$ cat src/rtl/uart_pkg.sv
// Shared encodings for the configurable UART transmitter: FSM states, parity and baud codes,
// and the mapping from the dataBits field to a bit count and data mask.
package uart_pkg;

  typedef enum logic [2:0] {
    ST_IDLE   = 3'd0,
    ST_START  = 3'd1,
    ST_DATA   = 3'd2,
    ST_PARITY = 3'd3,
    ST_STOP   = 3'd4
  } tx_state_e;

  localparam logic [1:0] PAR_NONE = 2'd0;
  localparam logic [1:0] PAR_EVEN = 2'd1;
  localparam logic [1:0] PAR_ODD  = 2'd2;

  localparam logic [1:0] BAUD_1200 = 2'd0;
  localparam logic [1:0] BAUD_2400 = 2'd1;
  localparam logic [1:0] BAUD_4800 = 2'd2;
  localparam logic [1:0] BAUD_9600 = 2'd3;

  function automatic logic [3:0] dataBitsCount(input logic [1:0] sel);
    return 4'd5 + {2'b00, sel};
  endfunction

  // Masking the latched word means unsent upper bits can never leak into the line or parity.
  function automatic logic [7:0] dataMask(input logic [1:0] sel);
    logic [7:0] mask;
    unique case (sel)
      2'd0:    mask = 8'h1F;
      2'd1:    mask = 8'h3F;
      2'd2:    mask = 8'h7F;
      default: mask = 8'hFF;
    endcase
    return mask;
  endfunction

endpackage

$ cat src/rtl/uart_tx_cfg_if.sv
// Valid/ready byte handshake between the core's I/O write path and the UART input FIFO.
interface uart_tx_cfg_if;
  logic [7:0] dataInput;
  logic       inValid;
  logic       inReady;

  modport master (output dataInput, output inValid, input inReady);
  modport slave  (input dataInput, input inValid, output inReady);
endinterface

$ cat src/rtl/uart_tx_fifo.sv
// Small synchronous FIFO feeding the transmitter; power-of-two depth so pointers wrap for free.
module uart_tx_fifo #(
  parameter int DEPTH = 4,
  parameter int WIDTH = 8
) (
  input  logic                       clkTx,
  input  logic                       reset,
  input  logic                       push_i,
  input  logic [WIDTH-1:0]           data_i,
  input  logic                       pop_i,
  output logic [WIDTH-1:0]           data_o,
  output logic                       full_o,
  output logic                       empty_o,
  output logic [$clog2(DEPTH):0]     count_o
);

  localparam int AW = $clog2(DEPTH);
  localparam int CW = AW + 1;

  logic [WIDTH-1:0] mem_q [DEPTH];
  logic [AW-1:0]    wrPtr_q, wrPtr_d;
  logic [AW-1:0]    rdPtr_q, rdPtr_d;
  logic [CW-1:0]    count_q, count_d;
  logic             doPush, doPop;

  assign full_o  = (count_q == CW'(DEPTH));
  assign empty_o = (count_q == '0);
  assign count_o = count_q;
  assign data_o  = mem_q[rdPtr_q];

  always_comb begin
    doPush  = push_i & ~full_o;
    doPop   = pop_i & ~empty_o;
    wrPtr_d = doPush ? wrPtr_q + AW'(1) : wrPtr_q;
    rdPtr_d = doPop ? rdPtr_q + AW'(1) : rdPtr_q;
    count_d = count_q;
    unique case ({doPush, doPop})
      2'b10:   count_d = count_q + CW'(1);
      2'b01:   count_d = count_q - CW'(1);
      default: count_d = count_q;
    endcase
  end

  always_ff @(posedge clkTx) begin
    if (reset) begin
      wrPtr_q <= '0;
      rdPtr_q <= '0;
      count_q <= '0;
    end else begin
      wrPtr_q <= wrPtr_d;
      rdPtr_q <= rdPtr_d;
      count_q <= count_d;
    end
  end

  always_ff @(posedge clkTx) begin
    if (doPush) mem_q[wrPtr_q] <= data_i;
  end

endmodule

$ cat src/rtl/uart_tx_cfg.sv
// UART transmitter with run-time frame format and baud select; the format is captured per frame
// at FIFO pop, and all line-side outputs are registered one cycle behind the FSM state.
module uart_tx_cfg
  import uart_pkg::*;
#(
  parameter int FIFO_DEPTH = 4,
  parameter int DIV_1200   = 41667,
  parameter int DIV_2400   = 20833,
  parameter int DIV_4800   = 10417,
  parameter int DIV_9600   = 5208,
  parameter int CNT_W      = 16
) (
  input  logic                          clkTx,
  input  logic                          reset,
  uart_tx_cfg_if.slave                  inBus,
  input  logic [1:0]                    baudRate,
  input  logic [1:0]                    dataBits,
  input  logic [1:0]                    parityMode,
  input  logic                          stopBits,
  output logic                          serialOut,
  output logic                          busy,
  output logic                          txDone,
  output logic [$clog2(FIFO_DEPTH):0]   fifoCount
);

  localparam logic [CNT_W-1:0] DIV0 = CNT_W'(DIV_1200);
  localparam logic [CNT_W-1:0] DIV1 = CNT_W'(DIV_2400);
  localparam logic [CNT_W-1:0] DIV2 = CNT_W'(DIV_4800);
  localparam logic [CNT_W-1:0] DIV3 = CNT_W'(DIV_9600);

  function automatic logic [CNT_W-1:0] divFor(input logic [1:0] sel);
    logic [CNT_W-1:0] d;
    unique case (sel)
      BAUD_1200: d = DIV0;
      BAUD_2400: d = DIV1;
      BAUD_4800: d = DIV2;
      default:   d = DIV3;
    endcase
    return d;
  endfunction

  tx_state_e        state_q, state_d;
  logic [CNT_W-1:0] cnt_q, cnt_d;
  logic [2:0]       idx_q, idx_d;
  logic             stop2_q, stop2_d;
  logic [7:0]       word_q;
  logic [CNT_W-1:0] div_q;
  logic [3:0]       nbits_q;
  logic             parEn_q, parOdd_q, twoStop_q;
  logic             serialOut_q, busy_q, txDone_q;

  logic             popReq, lineBit, frameEnd;
  logic             bitEnd, lastBit, parBit;
  logic [CNT_W-1:0] cntInc;
  logic [7:0]       fifoData;
  logic             fifoFull, fifoEmpty;
  logic             push;

  assign inBus.inReady = ~fifoFull & ~reset;
  assign push          = inBus.inValid & inBus.inReady;

  uart_tx_fifo #(
    .DEPTH (FIFO_DEPTH),
    .WIDTH (8)
  ) u_fifo (
    .clkTx   (clkTx),
    .reset   (reset),
    .push_i  (push),
    .data_i  (inBus.dataInput),
    .pop_i   (popReq),
    .data_o  (fifoData),
    .full_o  (fifoFull),
    .empty_o (fifoEmpty),
    .count_o (fifoCount)
  );

  assign bitEnd  = (cnt_q == div_q - CNT_W'(1));
  assign cntInc  = cnt_q + CNT_W'(1);
  assign lastBit = ({1'b0, idx_q} == nbits_q - 4'd1);
  assign parBit  = (^word_q) ^ parOdd_q;

  always_comb begin
    state_d  = state_q;
    cnt_d    = cnt_q;
    idx_d    = idx_q;
    stop2_d  = stop2_q;
    popReq   = 1'b0;
    lineBit  = 1'b1;
    frameEnd = 1'b0;
    unique case (state_q)
      ST_IDLE: begin
        if (!fifoEmpty) begin
          popReq  = 1'b1;
          state_d = ST_START;
          cnt_d   = '0;
          idx_d   = '0;
          stop2_d = 1'b0;
        end
      end
      ST_START: begin
        lineBit = 1'b0;
        if (bitEnd) begin
          cnt_d   = '0;
          state_d = ST_DATA;
        end else begin
          cnt_d = cntInc;
        end
      end
      ST_DATA: begin
        lineBit = word_q[idx_q];
        if (bitEnd) begin
          cnt_d = '0;
          if (lastBit) state_d = parEn_q ? ST_PARITY : ST_STOP;
          else         idx_d   = idx_q + 3'd1;
        end else begin
          cnt_d = cntInc;
        end
      end
      ST_PARITY: begin
        lineBit = parBit;
        if (bitEnd) begin
          cnt_d   = '0;
          state_d = ST_STOP;
        end else begin
          cnt_d = cntInc;
        end
      end
      ST_STOP: begin
        lineBit = 1'b1;
        if (bitEnd) begin
          cnt_d = '0;
          if (twoStop_q && !stop2_q) begin
            stop2_d = 1'b1;
          end else begin
            // Popping straight from STOP keeps queued frames back-to-back with no idle cycle.
            frameEnd = 1'b1;
            stop2_d  = 1'b0;
            idx_d    = '0;
            if (!fifoEmpty) begin
              popReq  = 1'b1;
              state_d = ST_START;
            end else begin
              state_d = ST_IDLE;
            end
          end
        end else begin
          cnt_d = cntInc;
        end
      end
      default: state_d = ST_IDLE;
    endcase
  end

  always_ff @(posedge clkTx) begin
    if (reset) begin
      state_q     <= ST_IDLE;
      cnt_q       <= '0;
      idx_q       <= '0;
      stop2_q     <= 1'b0;
      word_q      <= '0;
      div_q       <= DIV3;
      nbits_q     <= 4'd8;
      parEn_q     <= 1'b0;
      parOdd_q    <= 1'b0;
      twoStop_q   <= 1'b0;
      serialOut_q <= 1'b1;
      busy_q      <= 1'b0;
      txDone_q    <= 1'b0;
    end else begin
      state_q     <= state_d;
      cnt_q       <= cnt_d;
      idx_q       <= idx_d;
      stop2_q     <= stop2_d;
      serialOut_q <= lineBit;
      busy_q      <= (state_q != ST_IDLE);
      txDone_q    <= frameEnd;
      if (popReq) begin
        word_q    <= fifoData & dataMask(dataBits);
        div_q     <= divFor(baudRate);
        nbits_q   <= dataBitsCount(dataBits);
        parEn_q   <= (parityMode == PAR_EVEN) || (parityMode == PAR_ODD);
        parOdd_q  <= (parityMode == PAR_ODD);
        twoStop_q <= stopBits;
      end
    end
  end

  assign serialOut = serialOut_q;
  assign busy      = busy_q;
  assign txDone    = txDone_q;

endmodule

$ cat src/flat_wrapper.sv
// flat-port wrapper written by rule: the top's interface ports become plain ports
module uart_tx_cfg_flat import uart_pkg::*;
#(
  parameter int FIFO_DEPTH = 4,
  parameter int DIV_1200   = 41667,
  parameter int DIV_2400   = 20833,
  parameter int DIV_4800   = 10417,
  parameter int DIV_9600   = 5208,
  parameter int CNT_W      = 16
)
  (clkTx, reset, baudRate, dataBits, parityMode, stopBits, serialOut, busy, txDone, fifoCount, inBus_dataInput, inBus_inValid, inBus_inReady);
  uart_tx_cfg_if inBus_i ();
  input  logic clkTx;
  input  logic reset;
  input  logic [1:0] baudRate;
  input  logic [1:0] dataBits;
  input  logic [1:0] parityMode;
  input  logic stopBits;
  output logic serialOut;
  output logic busy;
  output logic txDone;
  output logic [$clog2(FIFO_DEPTH):0] fifoCount;
  input wire logic [$bits(inBus_i.dataInput)-1:0] inBus_dataInput;
  input wire logic [$bits(inBus_i.inValid)-1:0] inBus_inValid;
  output wire logic [$bits(inBus_i.inReady)-1:0] inBus_inReady;
  assign inBus_i.dataInput = inBus_dataInput;
  assign inBus_i.inValid = inBus_inValid;
  assign inBus_inReady = inBus_i.inReady;
  uart_tx_cfg #(.FIFO_DEPTH(FIFO_DEPTH), .DIV_1200(DIV_1200), .DIV_2400(DIV_2400), .DIV_4800(DIV_4800), .DIV_9600(DIV_9600), .CNT_W(CNT_W)) u_core (.clkTx(clkTx), .reset(reset), .inBus(inBus_i), .baudRate(baudRate), .dataBits(dataBits), .parityMode(parityMode), .stopBits(stopBits), .serialOut(serialOut), .busy(busy), .txDone(txDone), .fifoCount(fifoCount));
endmodule
$ cat config.mk
export PLATFORM = asap7
export DESIGN_NAME = uart_tx_cfg_flat
export DESIGN_NICKNAME = d
export VERILOG_FILES = /design/src/rtl/uart_pkg.sv /design/src/rtl/uart_tx_cfg_if.sv /design/src/rtl/uart_tx_fifo.sv /design/src/rtl/uart_tx_cfg.sv /design/src/flat_wrapper.sv
export SDC_FILE = /design/constraint.sdc
export NUM_CORES = 1
export LEC_CHECK = 0
export BUFFER_PORTS_ARGS = -buffer_cell BUFx4_ASAP7_75t_R
export CAP_MARGIN = 40
export CORE_ASPECT_RATIO = 1.25
export CORE_MARGIN = 0.75
export CORE_UTILIZATION = 55
export CORNER = TC
export DETAILED_ROUTE_END_ITERATION = 10
export GPL_TIMING_DRIVEN = 0
export PLACE_DENSITY = 0.77
export SLEW_MARGIN = 20
export SYNTH_ARGS = -nofsm -noshare
export SYNTH_HDL_FRONTEND = slang
export SYNTH_SLANG_ARGS = --single-unit
$ cat constraint.sdc
# times in ps, capacitances in fF
create_clock -name clkTx -period 390 [get_ports clkTx]
set_clock_uncertainty 20 [all_clocks]
set_input_delay 78 -clock clkTx [delete_from_list [all_inputs] [get_ports clkTx]]
set_output_delay 78 -clock clkTx [all_outputs]
set_load 5 [all_outputs]
* Word level (Yosys, flattened, before mapping)
Memory sizes are Yosys's and may differ from the RTL's. A register that Yosys moved wholly into a read port is not among the register bits.
Index checks and enable logic that the tools add are counted.
** Storage, ports and cells
- Bits in registers :: 64
- Memory bits (writable) :: 32
- Input bits :: 18
- Memories kept :: 1
** Memories
- u_core.u_fifo.mem_q :: depth 4, bits a word 8, rd ports 1, clocked after Yosys merged registers in 1, wr ports 1, line uart_tx_fifo.sv:20 : logic [WIDTH-1:0] mem_q [DEPTH];
** Operators by class
- Add/sub/neg operators :: 9
- Magnitude comparators :: 1
- Equality and inequality tests :: 23
- Mux-type cells :: 40
- Bitwise operators :: 11
- Reductions and logical operators :: 19
** Operators with widths (number)
- 16-bit one-hot mux with 3 select lines :: 1
- 3-bit 2-to-1 mux :: 13
- 16-bit 2-to-1 mux :: 2
- 16-bit one-hot mux with 2 select lines :: 1
- 8-bit one-hot mux with 3 select lines :: 1
- 16-bit by 1-bit adder with 16-bit output, second input constant :: 1
- 16-bit equality test :: 1
- 8-bit 2-to-1 mux :: 2
- 16-bit by 1-bit subtractor with 16-bit output, second input constant :: 1
- 3-bit one-hot mux with 5 select lines :: 1
- 1-bit 2-to-1 mux :: 11
- 2-bit by 1-bit != test with 1-bit output, second input constant :: 5
- 3-bit one-hot mux with 3 select lines :: 1
- 8-bit AND :: 1
- 2-bit by 1-bit equality test with 1-bit output, second input constant :: 4
- 2-bit equality test, second input constant :: 4
- 8-bit parity :: 1
- 7-bit AND reduction :: 1
- 3-bit by 1-bit adder with 3-bit output, second input constant :: 2
- 3-bit by 2-bit equality test with 1-bit output, second input constant :: 2
- 3-bit equality test, second input constant :: 2
- 3-bit zero test :: 2
- 2-bit != test, second input constant :: 3
- 3-bit one-hot mux with 2 select lines :: 1
- other kinds (25) :: 39

* Logic depth before layout (Yosys ltp)
Gate-level depths: netlist of the first run.
- Depth after elaboration :: 8
- Depth in mapped cells :: 13

* Modules after synthesis
A second synthesis of the first run with hierarchy kept.
** Second synthesis, totals
- Cells, all modules :: 604
- Area total of the unflattened synthesis :: 76.341 um2
** Modules (own cells, without submodules)
- uart_tx_cfg :: times used 1, cells an instance 376, area each 47.400 um2
- uart_tx_fifo :: times used 1, cells an instance 228, area each 28.941 um2

* Worst setup path before layout of the first run
OpenSTA, ideal clock, no wires.
- Path type :: register to register
- From :: reg u_core.div_q[9]
- To :: reg u_core.parOdd_q
- Setup time :: 20.5 ps
- Data arrival time :: 406.8 ps
- Required time :: 349.5 ps
- Path slack :: -57.2 ps
- Stages on the path, launching flop included :: 14
- Clock period less this slack :: 447.2 ps
- Path through :: DFFHQNx1 BUFx6f AND4x1 BUFx6f BUFx6f AND4x1 NOR3x1 AO211x2 OR4x1 AO21x1 BUFx6f BUFx6f OR4x1 NAND2x2
** Between the ends
- Word-level cells in the longest chain between the ends :: 4
** Ends and longest elaborated chain
- from (decl) :: line uart_tx_cfg.sv:47 : logic [CNT_W-1:0] div_q;
- from (signal assigned) :: line uart_tx_cfg.sv:179 : div_q <= divFor(baudRate);
- 16-bit by 1-bit subtractor with 16-bit output :: line uart_tx_cfg.sv:77 : assign bitEnd = (cnt_q == div_q - CNT_W'(1));
- 16-bit equality test :: line uart_tx_cfg.sv:77
- 1-bit 2-to-1 mux :: line uart_tx_cfg.sv:130 : if (bitEnd) begin
- 1-bit one-hot mux with 2 select lines :: line uart_tx_cfg.sv:90 : unique case (state_q)
- to (signal assigned) :: line uart_tx_cfg.sv:182 : parOdd_q <= (parityMode == PAR_ODD);
- to (decl) :: line uart_tx_cfg.sv:49 : logic parEn_q, parOdd_q, twoStop_q;
Every way passes these cells.
A chain may end at the register's enable or synchronous reset.

* Worst setup path in the final report of the first run
Ends and elaborated chain as after synthesis.

==> impl_results.md, run 1 <==
* Antenna Cells at 0
* Critical path class: register to register
* Cts hold-fix bufs at 0
* Hold Path Sink: u_core.div_q[0]
* Share of layout cells above drive strength 1 at 0.355
* Num CTS Buffers at 9
* Io pins at 25
* M2 Use GR at 0.223
* Slew headroom at 0.804
* CP dominant cell by count: BUFx6f
* Hold Vio Cnt, Final at 0
* Main area contributors after synthesis: DFFHQNx1 33%, AO21x1 6.9%, NOR2x1 6.4%
* Area grow syn2layout at 17.0%
* Drt total wl at 1.67 mm
* TritonRoute pass-1 iters at 4
* Worst-Skew Late Latency at 68 ps
* FF-to-FF path depth at 12
* FF-to-FF setup slack at -66 ps
* Worst Tran Pin Value at 62.7 ps
* Synthesized flop and latch total at 92
* Final Non-Filler Cells at 835
* Status: complete, but fails checks
* Fmax at 2.19 GHz
* Max Cap Violations at 0
* TNS Setup at -2013 ps
* Largest net degree at the start of global routing at 18
* DRT iter0 DRCs at 120
* Dpl hpwl at 1.23 mm
* H-Tree Depth at 3
* Minimum clock period at 456 ps
* Sequential area share after synthesis at 0.331
* Clock Pin Slew Worst Setup and Hold Paths at 31 ps
* Largest area contributor in the netlist: DFFHQNx1
* CP required at 426 ps
* Vias per cell at 7.28
* Drt drc at 0
* Clock sink total at 92
* Worst-path fanout max at 8
* Vias in the first global route at 5683
* Total GRT Usage at 0.109
* RD Place Congestion at 0.551
* Site row count at 50
* Crit path capture type: register
* Worst reg2reg endpoint: u_core.parOdd_q
* First-pass GRT wire length at 2.65 mm
* Worst Hold Class: input port to register
* Post-Layout Inst Area at 95.0 um2
* Placed instance area at 87.2 um2
* Slowest library cell on the worst path: DFFHQNx1
* Failing checks: negative setup slack
* Min Hold Slack at 12.8 ps
* Busiest grt layer: M3
* Die area at 186 um2
* CP cell instances: BUFx6f > AND4x1 > BUFx6f > XNOR2x1 > OR5x1 > OR5x1 > OR4x1 > AO21x1 > BUFx6f > BUFx12f > OR4x1 > NAND2x2
* GRT overflow at 0
* Post-Syn Nets at 673
* Mapped Cells at 655
* Clock buffer depth at 2
* Synthesized area at 81.2 um2
* Number of distinct library cells after synthesis at 37
* Peak supply drop at 0.00830 V
* Worst setup SP type: register
* Port Buffer Count at 23
* Crit share post-route at 1.17
* Hold Crit Depth at 2
* Final Max Slew Viols at 0
* Initial Utilization at 0.554
* Die Y-Extent at 15.1 um
* Primary FF master, synth: DFFHQNx1
* Wire per inst at 2.00 um
* Vias at 6075
* CP peak stage delay at 60 ps
* M3 usage in global routing at 0.254
* Setup violations, final at 53
* M4 Track Usage GR at 0.0163
* Total power at 1640 uW
* Cells after DPL at 778
* Core ar. at 147 um2
* Leak pwr at 0.0918 uW
* CTS tree: done
* Setup ws final at -65.8 ps
* Post-route ant nets at 0
* Ys async rst share at 0
* Layout Nets at 748
* Critical R2R Launch: u_core.div_q[9]
* CTS Root Cell: BUFx4
* Worst path arrival time at 492 ps
* PD cells at 17300 mW/mm2
* Yosys top cell area share at 0.331
* RSZ-0062 raised after global routing: true
* Hold wc startpoint: baudRate[0]
* DIE WIDTH at 12.4 um
* Syn. warnings at 1
* Syn avg cell area at 0.124 um2
-- cell usage after synthesis (3+ instances only) --
cell	number
AND2x2	19
AND3x1	26
AND4x1	15
AND5x1	9
AO21x1	64
AO221x1	6
AO32x1	3
AOI211x1	5
AOI21x1	10
BUFx2	34
BUFx6f	5
DFFHQNx1	92
INVx1	65
NAND2x1	49
NOR2x1	59
OA211x2	37
OA21x2	23
OAI21x1	19
OR2x2	12
OR3x1	32
OR4x1	11
OR5x1	5
XNOR2x2	20
XOR2x2	14
-- worst max path at each step --
stage | start | endpoint | slack [ps]
after detailed placement | u_core.div_q[6] | u_core.parOdd_q | -75
final | u_core.div_q[9] | u_core.parOdd_q | -66
after global placement | u_core.div_q[6] | u_core.parOdd_q | -72
after global routing | u_core.div_q[9] | u_core.parOdd_q | -73
after CTS | u_core.div_q[9] | u_core.parOdd_q | -63
after floorplan | u_core.div_q[0] | u_core.parOdd_q | -47
-- through the flow --
stage               utilization  worst slack [ps]
CTS                       0.638             -63.1
floorplan                     -             -47.0
global route              0.648             -72.8
finish                    0.648             -65.8
detailed placement        0.595             -75.4
global placement          0.595             -71.7
-- cells in the final DEF (no fill, tap or decap), types with 3 or more instances in the layout --
| master | count |
|---|---|
| DFFHQNx1 | 91 |
| INVx1 | 65 |
| AO21x1 | 63 |
| NOR2x1 | 58 |
| NAND2x1 | 48 |
| OA211x2 | 37 |
| OR3x1 | 32 |
| BUFx3 | 32 |
| BUFx4 | 32 |
| BUFx2 | 27 |
| AND3x1 | 24 |
| OA21x2 | 23 |
| XNOR2x2 | 20 |
| OAI21x1 | 19 |
| AND2x2 | 18 |
| BUFx6f | 18 |
| AND4x1 | 15 |
| XOR2x2 | 14 |
| OR2x2 | 12 |
| OR4x1 | 11 |
| AOI21x1 | 10 |
| AND5x1 | 8 |
| AO221x1 | 6 |
| AOI211x1 | 5 |
| OR5x1 | 5 |
| BUFx12f | 4 |
| AO32x1 | 3 |
| NAND2x2 | 3 |
-- kinds of logic (layout without fill, tap and decap cells) --
kind of cell,count (synthesis),count (layout),synth area share
buffers and inverters,107,186,0.0785
AND/OR/NAND/NOR,244,245,0.280
AO/OA/AOI/OAI,177,177,0.241
flip-flops,92,92,0.331
XOR/XNOR,35,35,0.0693
-- routing by layer --
metal	part of all wire	wire length, um
M2	0.34	570
M4	0.065	109
M7	0	0
M6	0	0
M5	0.023	38
M3	0.57	950
-- area by class of cell --
cell class              instances  area, um2
fillers                       777       51.6
repair buffers                 64       6.69
clock buffers                  11       1.79
flip-flops and latches         92       26.8
well taps                     100       2.92
clock inverters                 5      0.962
inverters                      65       2.84
multi-input cells             457       48.7
plain buffers                  41       4.21
-- repair_timing --
item                       CTS  global route
setup buffers               28            11
gates resized for setup     11            11
cloned                       1             2
setup endpoints to repair   53            54
pin swaps                   26            14
-- worst max-delay path: cells and delay by family, from the launching register on --
family	cells	cell delay (ps)
AOI/OAI and AO/OA	1	28
xor gates and xnor gates	1	11
buffers and inverters	4	88
DFF	1	60
and+or+nand+nor	6	230
-- flip-flops by register name, indices dropped and copies added, names as in the netlist, named ones only --
signal / cells
u_core.u_fifo.count_o: 3
u_core.parOdd_q: 1
u_core.cnt_q: 16
u_core.busy: 1
u_core.u_fifo.wrPtr_q: 2
u_core.parEn_q: 1
u_core.nbits_q: 4
u_core.word_q: 8
u_core.stop2_q: 1
u_core.idx_q: 3
u_core.twoStop_q: 1
u_core.div_q: 10
u_core.serialOut: 1
u_core.u_fifo.rdPtr_q: 2
u_core.u_fifo.mem_q: 32
u_core.txDone: 1
u_core.state_q: 3
-- power breakdown --
group          total [uW]  switching, uW  internal, uW
sequential            495           73.5           421
clock                 212            110           101
combinational         938            437           501
total                1640            621          1020
Power figures use the tool's default switching activity.
==> inputs of run 2 (changes only) <==
--- a/config.mk
+++ b/config.mk
@@ -14,6 +14,7 @@
 export DETAILED_ROUTE_END_ITERATION = 10
 export GPL_TIMING_DRIVEN = 0
 export PLACE_DENSITY = 0.77
+export SKIP_LAST_GASP = 1
 export SLEW_MARGIN = 20
 export SYNTH_ARGS = -nofsm -noshare
 export SYNTH_HDL_FRONTEND = slang
==> impl_results.md, run 2 (synthesis gave the netlist of run 1 again) <==
* GRT overflow at 0
* Worst-Skew Late Latency at 68 ps
* Slew headroom at 0.803
* Largest net degree at the start of global routing at 18
* H-Tree Depth at 3
* TritonRoute pass-1 iters at 4
* Hold Vio Cnt, Final at 0
* Critical R2R Launch: u_core.div_q[9]
* FF-to-FF path depth at 12
* Filler cells at 776
* Vias at 6071
* Share of layout cells above drive strength 1 at 0.355
* Die area at 186 um2
* Vias in the first global route at 5683
* Drt total wl at 1.66 mm
* Worst reg2reg endpoint: u_core.parOdd_q
* Fmax at 2.20 GHz
* CP peak stage delay at 59 ps
* DRT iter0 DRCs at 131
* Setup ws final at -64.9 ps
* Worst-path fanout max at 8
* Status: complete, but fails checks
* Wire per inst at 1.99 um
* Num CTS Buffers at 9
* RD Place Congestion at 0.551
* FF-to-FF setup slack at -65 ps
* CTS Root Cell: BUFx4
* Crit share post-route at 1.17
* Crit path depth at 12
* Clock buffer depth at 2
* Vias per cell at 7.27
* Max FFs per register at 32
* Worst Hold Class: input port to register
* CP dominant cell by count: BUFx6f
* Hold Crit Depth at 2
* PD cells at 17300 mW/mm2
* Worst Tran Pin Value at 63.1 ps
* Drt drc at 0
* Total GRT Usage at 0.109
* Post-route ant nets at 0
* First-pass GRT wire length at 2.65 mm
* Peak supply drop at 0.00828 V
* Biggest register: u_core.u_fifo.mem_q
* TNS Setup at -1982 ps
* Setup crit start: u_core.div_q[9]
* Die Y-Extent at 15.1 um
* Failing checks: negative setup slack
* Minimum clock period at 455 ps
* Antenna Cells at 0
* Crit path capture type: register
* DIE WIDTH at 12.4 um
* Placed instance area at 87.2 um2
* Most frequent cells in the layout: 91 x DFFHQNx1, 65 x INVx1, 63 x AO21x1
* Critical path class: register to register
* Io pins at 25
* Min Hold Slack at 13.8 ps
* Area grow syn2layout at 17.0%
* Clock Pin Slew Worst Setup and Hold Paths at 30 ps
* Port Buffer Count at 23
* Regs by FF count: u_core.u_fifo.mem_q: 32 flops, u_core.cnt_q: 16 flops, u_core.div_q: 10 flops
* Layout Nets at 748
* Worst path bufs/invs at 4
* Most common cell after layout, fill and taps aside: DFFHQNx1
* CP Capture Point: u_core.parOdd_q
* CTS tree: done
* Worst setup SP type: register
* Core ar. at 147 um2
* Initial Utilization at 0.554
* Clock sink total at 92
* Site row count at 50
* Max Cap Violations at 0
* Worst path arrival time at 491 ps
* Slowest library cell on the worst path: DFFHQNx1
* Leak pwr at 0.0917 uW
* RSZ-0062 raised after global routing: true
* Setup WS pre-CTS at -75.4 ps
* CP cell instances: BUFx6f > AND4x1 > BUFx6f > XNOR2x1 > OR5x1 > OR5x1 > OR4x1 > AO21x1 > BUFx6f > BUFx12f > OR4x1 > NAND2x2
* Post-Layout Inst Area at 94.9 um2
* Final Max Slew Viols at 0
* CP delay by family, top: simple AND/OR/NAND/NOR gates
* Setup violations, final at 53
* Dpl hpwl at 1.23 mm
* CP required at 426 ps
-- run 2: final cells by class --
cell class | instances | area (um2) | area share
flip-flops and latches | 92 | 26.8 | 0.283
clock inverters | 5 | 0.962 | 0.0101
well taps | 100 | 2.92 | 0.0307
plain buffers | 41 | 4.21 | 0.0444
repair buffers | 64 | 6.68 | 0.0703
clock buffers | 11 | 1.79 | 0.0189
multi-input cells | 457 | 48.7 | 0.513
inverters | 65 | 2.84 | 0.0299
-- run 2: how the worst min path moves through the flow --
stage,start,endpoint
floorplan,u_core.cnt_q[8],u_core.cnt_q[8]
global placement,u_core.nbits_q[2],u_core.nbits_q[2]
detailed placement,u_core.nbits_q[2],u_core.nbits_q[2]
CTS,baudRate[0],u_core.div_q[0]
global route,baudRate[0],u_core.div_q[0]
finish,baudRate[0],u_core.div_q[0]
-- run 2: what timing repair did --
item	CTS	global route
pin swaps	26	13
endpoints found under the hold margin	0	0
gates cloned	1	2
gates resized for setup	11	10
setup endpoints to repair	53	54
setup buffers	28	11
hold buffers	0	0
-- run 2: report_power, final --
part	switching, uW	internal, uW
Clock	110	102
Sequential	73.5	421
Combinational	437	500
Total	620	1020
-- run 2: routing by layer --
| layer | routed length (um) | vias to the layer above | GRT usage | share of wire |
|---|---|---|---|---|
| M1 | - | 2414 | - | - |
| M2 | 570 | 3325 | 0.223 | 0.34 |
| M3 | 951 | 296 | 0.254 | 0.57 |
| M4 | 108 | 36 | 0.0163 | 0.065 |
| M5 | 32 | 0 | 0.0284 | 0.019 |
| M6 | 0 | 0 | 0 | 0 |
| M7 | 0 | - | 0 | 0 |
-- run 2: worst reg2reg max path, delay by kind of cell (launching register included) --
family / cells / stage delay [ps]
buffers and inverters: 4 / 91
flip-flops: 1 / 59
XOR/XNOR: 1 / 11
AO/OA/AOI/OAI: 1 / 29
AND/OR/NAND/NOR: 6 / 233
-- run 2: per-stage QoR --
stage	util	power [uW]	std cells
after CTS	0.638	1610	823
after global placement	0.595	1320	778
after floorplan	-	1230	655
after global routing	0.648	1690	835
final	0.648	1640	835
after detailed placement	0.595	1330	778
